$ cat src/rtl/pc_unit.sv
// pc_unit: parametrised program counter with reset vector, relative branch,
// stall, fixed command priority and an optional return-address stack (RAS).
//
// Build option: define PC_RAS_EN to build the RAS. Without it, call acts as
// load, ret is ignored and the RAS status outputs are tied off.
//
// Ports:
//   clk        rising-edge clock
//   clr_n      asynchronous active-low reset
//   enable     advance enable (0 = stall, all state holds)
//   inc_pc     PC <- PC + STEP
//   branch     PC <- PC + STEP + sext(offset)
//   load       PC <- pc_in
//   call       push PC + STEP, PC <- pc_in
//   ret        pop, PC <- popped value
//   pc_in      absolute target
//   offset     signed relative offset
//   pc_out     registered PC
//   ras_empty  RAS holds no entries
//   ras_full   RAS holds DEPTH entries
//   ras_err    sticky overflow/underflow flag
module pc_unit #(
    parameter int unsigned WIDTH     = 32,
    parameter int unsigned STEP      = 1,
    parameter int unsigned OFFW      = 19,
    parameter logic [WIDTH-1:0] RESET_VEC = '0,
    parameter int unsigned DEPTH     = 4
) (
    input  logic             clk,
    input  logic             clr_n,
    input  logic             enable,
    input  logic             inc_pc,
    input  logic             branch,
    input  logic             load,
    input  logic             call,
    input  logic             ret,
    input  logic [WIDTH-1:0] pc_in,
    input  logic [OFFW-1:0]  offset,
    output logic [WIDTH-1:0] pc_out,
    output logic             ras_empty,
    output logic             ras_full,
    output logic             ras_err
);
    logic [WIDTH-1:0] pc_q, pc_d, pc_inc, ret_pc;
    logic             ret_hit;

    assign pc_inc = pc_q + WIDTH'(STEP);
    assign pc_out = pc_q;

    // ret outranks branch/inc_pc; an underflowing ret still wins and holds PC
    always_comb begin
        pc_d = load | call ? pc_in :
               ret_hit     ? ret_pc :
               branch      ? pc_inc + WIDTH'($signed(offset)) :
               inc_pc      ? pc_inc : pc_q;
    end

    always_ff @(posedge clk or negedge clr_n) begin
        if (!clr_n)
            pc_q <= RESET_VEC;
        else if (enable)
            pc_q <= pc_d;
    end

`ifdef PC_RAS_EN
    localparam int unsigned PW = $clog2(DEPTH);
    localparam int unsigned CW = $clog2(DEPTH + 1);

    logic [WIDTH-1:0] ras_q [DEPTH];
    logic [PW-1:0]    top_q, top_nx;
    logic [CW-1:0]    cnt_q;
    logic             err_q, do_call;

    assign top_nx    = top_q + PW'(1);
    assign ras_empty = cnt_q == '0;
    assign ras_full  = cnt_q == CW'(DEPTH);
    assign ras_err   = err_q;
    assign do_call   = call & ~load;
    assign ret_hit   = ret & ~load & ~call;
    assign ret_pc    = ras_empty ? pc_q : ras_q[top_q];

    // Circular buffer: a push when full lands on the oldest entry
    always_ff @(posedge clk or negedge clr_n) begin
        if (!clr_n) begin
            for (int i = 0; i < DEPTH; i++) ras_q[i] <= '0;
            top_q <= '0;
            cnt_q <= '0;
            err_q <= 1'b0;
        end else if (enable) begin
            if (do_call) begin
                ras_q[top_nx] <= pc_inc;
                top_q         <= top_nx;
                cnt_q         <= ras_full ? cnt_q : cnt_q + CW'(1);
                err_q         <= err_q | ras_full;
            end else if (ret_hit) begin
                top_q <= ras_empty ? top_q : top_q - PW'(1);
                cnt_q <= ras_empty ? cnt_q : cnt_q - CW'(1);
                err_q <= err_q | ras_empty;
            end
        end
    end
`else
    logic unused_ras;

    assign unused_ras = ret ^ (DEPTH == 0);
    assign ret_hit    = 1'b0;
    assign ret_pc     = pc_q;
    assign ras_empty  = 1'b1;
    assign ras_full   = 1'b0;
    assign ras_err    = 1'b0;
`endif
endmodule

$ cat config.mk
export PLATFORM = ihp-sg13g2
export DESIGN_NAME = pc_unit
export DESIGN_NICKNAME = d
export VERILOG_FILES = /design/src/rtl/pc_unit.sv
export SDC_FILE = /design/constraint.sdc
export NUM_CORES = 1
export LEC_CHECK = 0
export BUFFER_PORTS_ARGS = -buffer_cell sg13g2_buf_2
export CORE_MARGIN = 18
export CORE_UTILIZATION = 50
export CTS_CLUSTER_DIAMETER = 60
export DETAILED_ROUTE_END_ITERATION = 7
export GPL_TIMING_DRIVEN = 0
export PLACE_DENSITY_LB_ADDON = 0.3
export RECOVER_POWER = 25
export SKIP_LAST_GASP = 1
export SYNTH_ARGS = -nofsm -noshare
export SYNTH_HDL_FRONTEND = slang
export SYNTH_SLANG_ARGS = --single-unit
$ cat constraint.sdc
create_clock -name clk -period 2.75 [get_ports clk]
set_input_delay 0.275 -clock clk [delete_from_list [all_inputs] [get_ports clk]]
set_output_delay 0.275 -clock clk [all_outputs]
set_load 0.02 [all_outputs]
==> impl_metrics.toml <==
[run_status]
status = "finished, final reports clean"

[cells_and_area]
fin_cells = 1084
largest_register_ffs = 32
final_util = 0.634
layout-drive-gt1-share = 0.165
num_antenna_cells = 0
nFillCells = 1087
syn2layout_area_growth_pct = 23.6
mostFrequentLayoutCell = "buf_1"
num-nets-final = 1145
layout_common_cells = "191 x buf_1, 114 x o21ai_1, 97 x buf_2, 71 x nand2_1, 59 x nor2_1"

[yosys]
synth_warnings = 1
yosys.area.top_type = "dfrbpq_1"
ys_seq_elements = 32
syn_area_per_cell_sq_um = 11.2
ys_types = 34
synth_seq_area_share = 0.162
synth_top_area_share = 0.162
syn_inst = 864
synth.area.top_cells = "dfrbpq_1 16%, o21ai_1 11%, buf_1 6.0%"
syn-cell-area_sq_um = 9650

[floorplan]
core_sq_um = 18800
io_pins = 94
dieArea_sq_um = 30600
dieHeight_um = 175
fp.dieW_um = 175
start_util = 0.513
num_tap_cells = 0
fp-row-count = 36

[sta]
drv_fanout = 0
period_needed_ps = 2720
rsz0062_at_grt = "yes"
slew_headroom = 0.824
hold_viol_final = 0
tns_ps = 0
finClkSkew_ps = 15.7
setup_slack_ps = 26.7
setup-violations-final = 0
max_freq_mhz = 367
worstMarginPinSlew_ps = 442
slew_viol_final = 0
whs_ps = 234
min_period_over_period = 0.990

[worst_setup_path]
cp_num_cells = 22
cp_num_buf_inv = 9
worst_path_max_delay_cell = "dfrbpq_2"
r2r_cells = 22
cp_max_fo = 8
max_stage_delay_ps = 220
r2r_start = "pc_out[0]"
cp_top_family = "buffers and inverters"
required_ps = 2860
rr_endpoint = "pc_out[31]"
crit_path_cell_trace = "buf_8, buf_16, nand4_1, buf_2, buf_4, buf_8, nor3_2, buf_2, a221oi_1, or4_1, a22oi_1, nand2_1, a221oi_1, buf_2, nor4_2, buf_2, o21ai_1, buf_4, o21ai_1, o21ai_1, mux2_1, o21ai_1"
r2r_slack_ps = 30
start_kind = "flip-flop"
cp-startpoint = "pc_out[0]"
crit_type = "flip-flop to flip-flop"
end_kind = "flip-flop"
crit_arrival_ps = 2830

[clock_network]
path_clk_slew_ps = 50
numCtsBuffers = 9
htree_num_levels = 3
insertion_delay_ps = 240
cts_tree = "done"
cts.sinks = 32
root_buffer = "buf_4"
cts.path.max_buffers = 2
postCtsHoldBufs = 0

[global_routing]
grt_usage = 0.132
grt_max_degree = 9
gr-total-overflow = 0
grt_pass1_wl_um = 46300
antenna_found_initial = 0
grt_pass1_vias = 6828

[hold_path]
min_from = "pc_in[25]"
hold_path_class = "input port to flip-flop"
holdPathStages = 3
min_to = "pc_out[25]"

[place]
port_buffers = 74
dp_slack_ps = -494
place_inst = 1003
hpwl_um = 23500
place.gp.congestion = 0.516

[detailed_routing]
vias = 7537
ant_nets = 0
via_per_inst = 6.95
drtIter0Drc = 793
wl_per_cell_um = 28.8
first_pass_iters = 5
drt_wl_total_um = 31200
drc = 0

[run]
drv_cap = 0

[pwr]
p_leak_uw = 0.484
ir_drop_mv = 4.74
power.density_nw_per_um2 = 185
[how the worst max path moves through the flow]
| stage | to | slack [ps] |
|---|---|---|
| 3_5_place_dp | pc_out[26] | -490 |
| 6_report | pc_out[31] | 30 |
| 4_1_cts | pc_out[26] | 0.9 |
| 5_1_grt | pc_out[26] | -120 |
| 3_3_place_gp | pc_out[26] | -200 |
| 2_1_floorplan | pc_out[26] | 220 |
[metal layers]
metal | wire length, um | track usage | vias up
Metal4 | 3640 | 0.0163 | 22
Metal3 | 13800 | 0.211 | 552
Metal2 | 13700 | 0.315 | 3438
Metal1 | - | - | 3525
Metal5 | 107 | 0.000687 | -
[cell families (layout without fill, tap and decap cells)]
family	after synthesis	count (layout)	synth area share
compound gates	249	249	0.260
xor+xnor	42	42	0.0632
buf+inv	150	369	0.124
flops	32	32	0.162
mux	13	13	0.0244
other cells	2	3	0.00150
simple gates	376	376	0.365
[tightest hold or removal path: stages]
cell	delay (ps)
buf_2	60
nand3_1	30
nand3_1	70
[stage by stage]
step | total power (uW) | instance area, sq um
floorplan | 1450 | 9660
global placement | 1710 | 10300
detailed placement | 1760 | 10800
CTS | 2060 | 11200
global route | 2340 | 11900
finish | 2210 | 11900
[cells in the mapped netlist]
| master | number |
|---|---|
| a22oi_1 | 32 |
| buf_4 | 6 |
| tielo | 1 |
| nor2_2 | 2 |
| a21oi_1 | 61 |
| o21ai_1 | 114 |
| nand3_1 | 52 |
| or2_1 | 16 |
| buf_8 | 7 |
| inv_1 | 43 |
| xnor2_1 | 38 |
| a21o_1 | 21 |
| and4_1 | 6 |
| buf_1 | 80 |
| buf_2 | 14 |
| nor2b_1 | 6 |
| and2_1 | 16 |
| nor2_1 | 60 |
| xor2_1 | 4 |
| and3_1 | 19 |
| a221oi_1 | 21 |
| nor4_2 | 4 |
| nand4_1 | 20 |
| mux2_1 | 13 |
| nand3b_1 | 7 |
| nor3_1 | 39 |
| nand2_1 | 75 |
| nand2b_1 | 14 |
| nor3_2 | 3 |
| dfrbpq_1 | 32 |
| nor4_1 | 19 |
| or4_1 | 8 |
| tiehi | 1 |
| or3_1 | 10 |
[area by class of cell]
class | count | area, sq um | share of cell area
Clock buffer | 9 | 131 | 0.0110
Buffer | 103 | 947 | 0.0794
Timing Repair Buffer | 214 | 1970 | 0.165
Inverter | 43 | 236 | 0.0198
Multi-Input combinational cell | 680 | 7050 | 0.591
Tie cell | 3 | 21.8 | 0.00183
Sequential cell | 32 | 1570 | 0.132
[where the power goes]
| group | total, uW | switching, uW | internal, uW |
|---|---|---|---|
| sequential | 738 | 34.6 | 703 |
| combinational | 1210 | 698 | 509 |
| clock | 265 | 145 | 120 |
| total | 2210 | 878 | 1330 |
[what timing repair did]
action	CTS	global route
setup buffers	30	47
endpoints found under the setup margin	22	17
hold endpoints to repair	0	0
gates resized for setup	24	58
pin swaps	22	59
(Power assumes the default switching activity.)
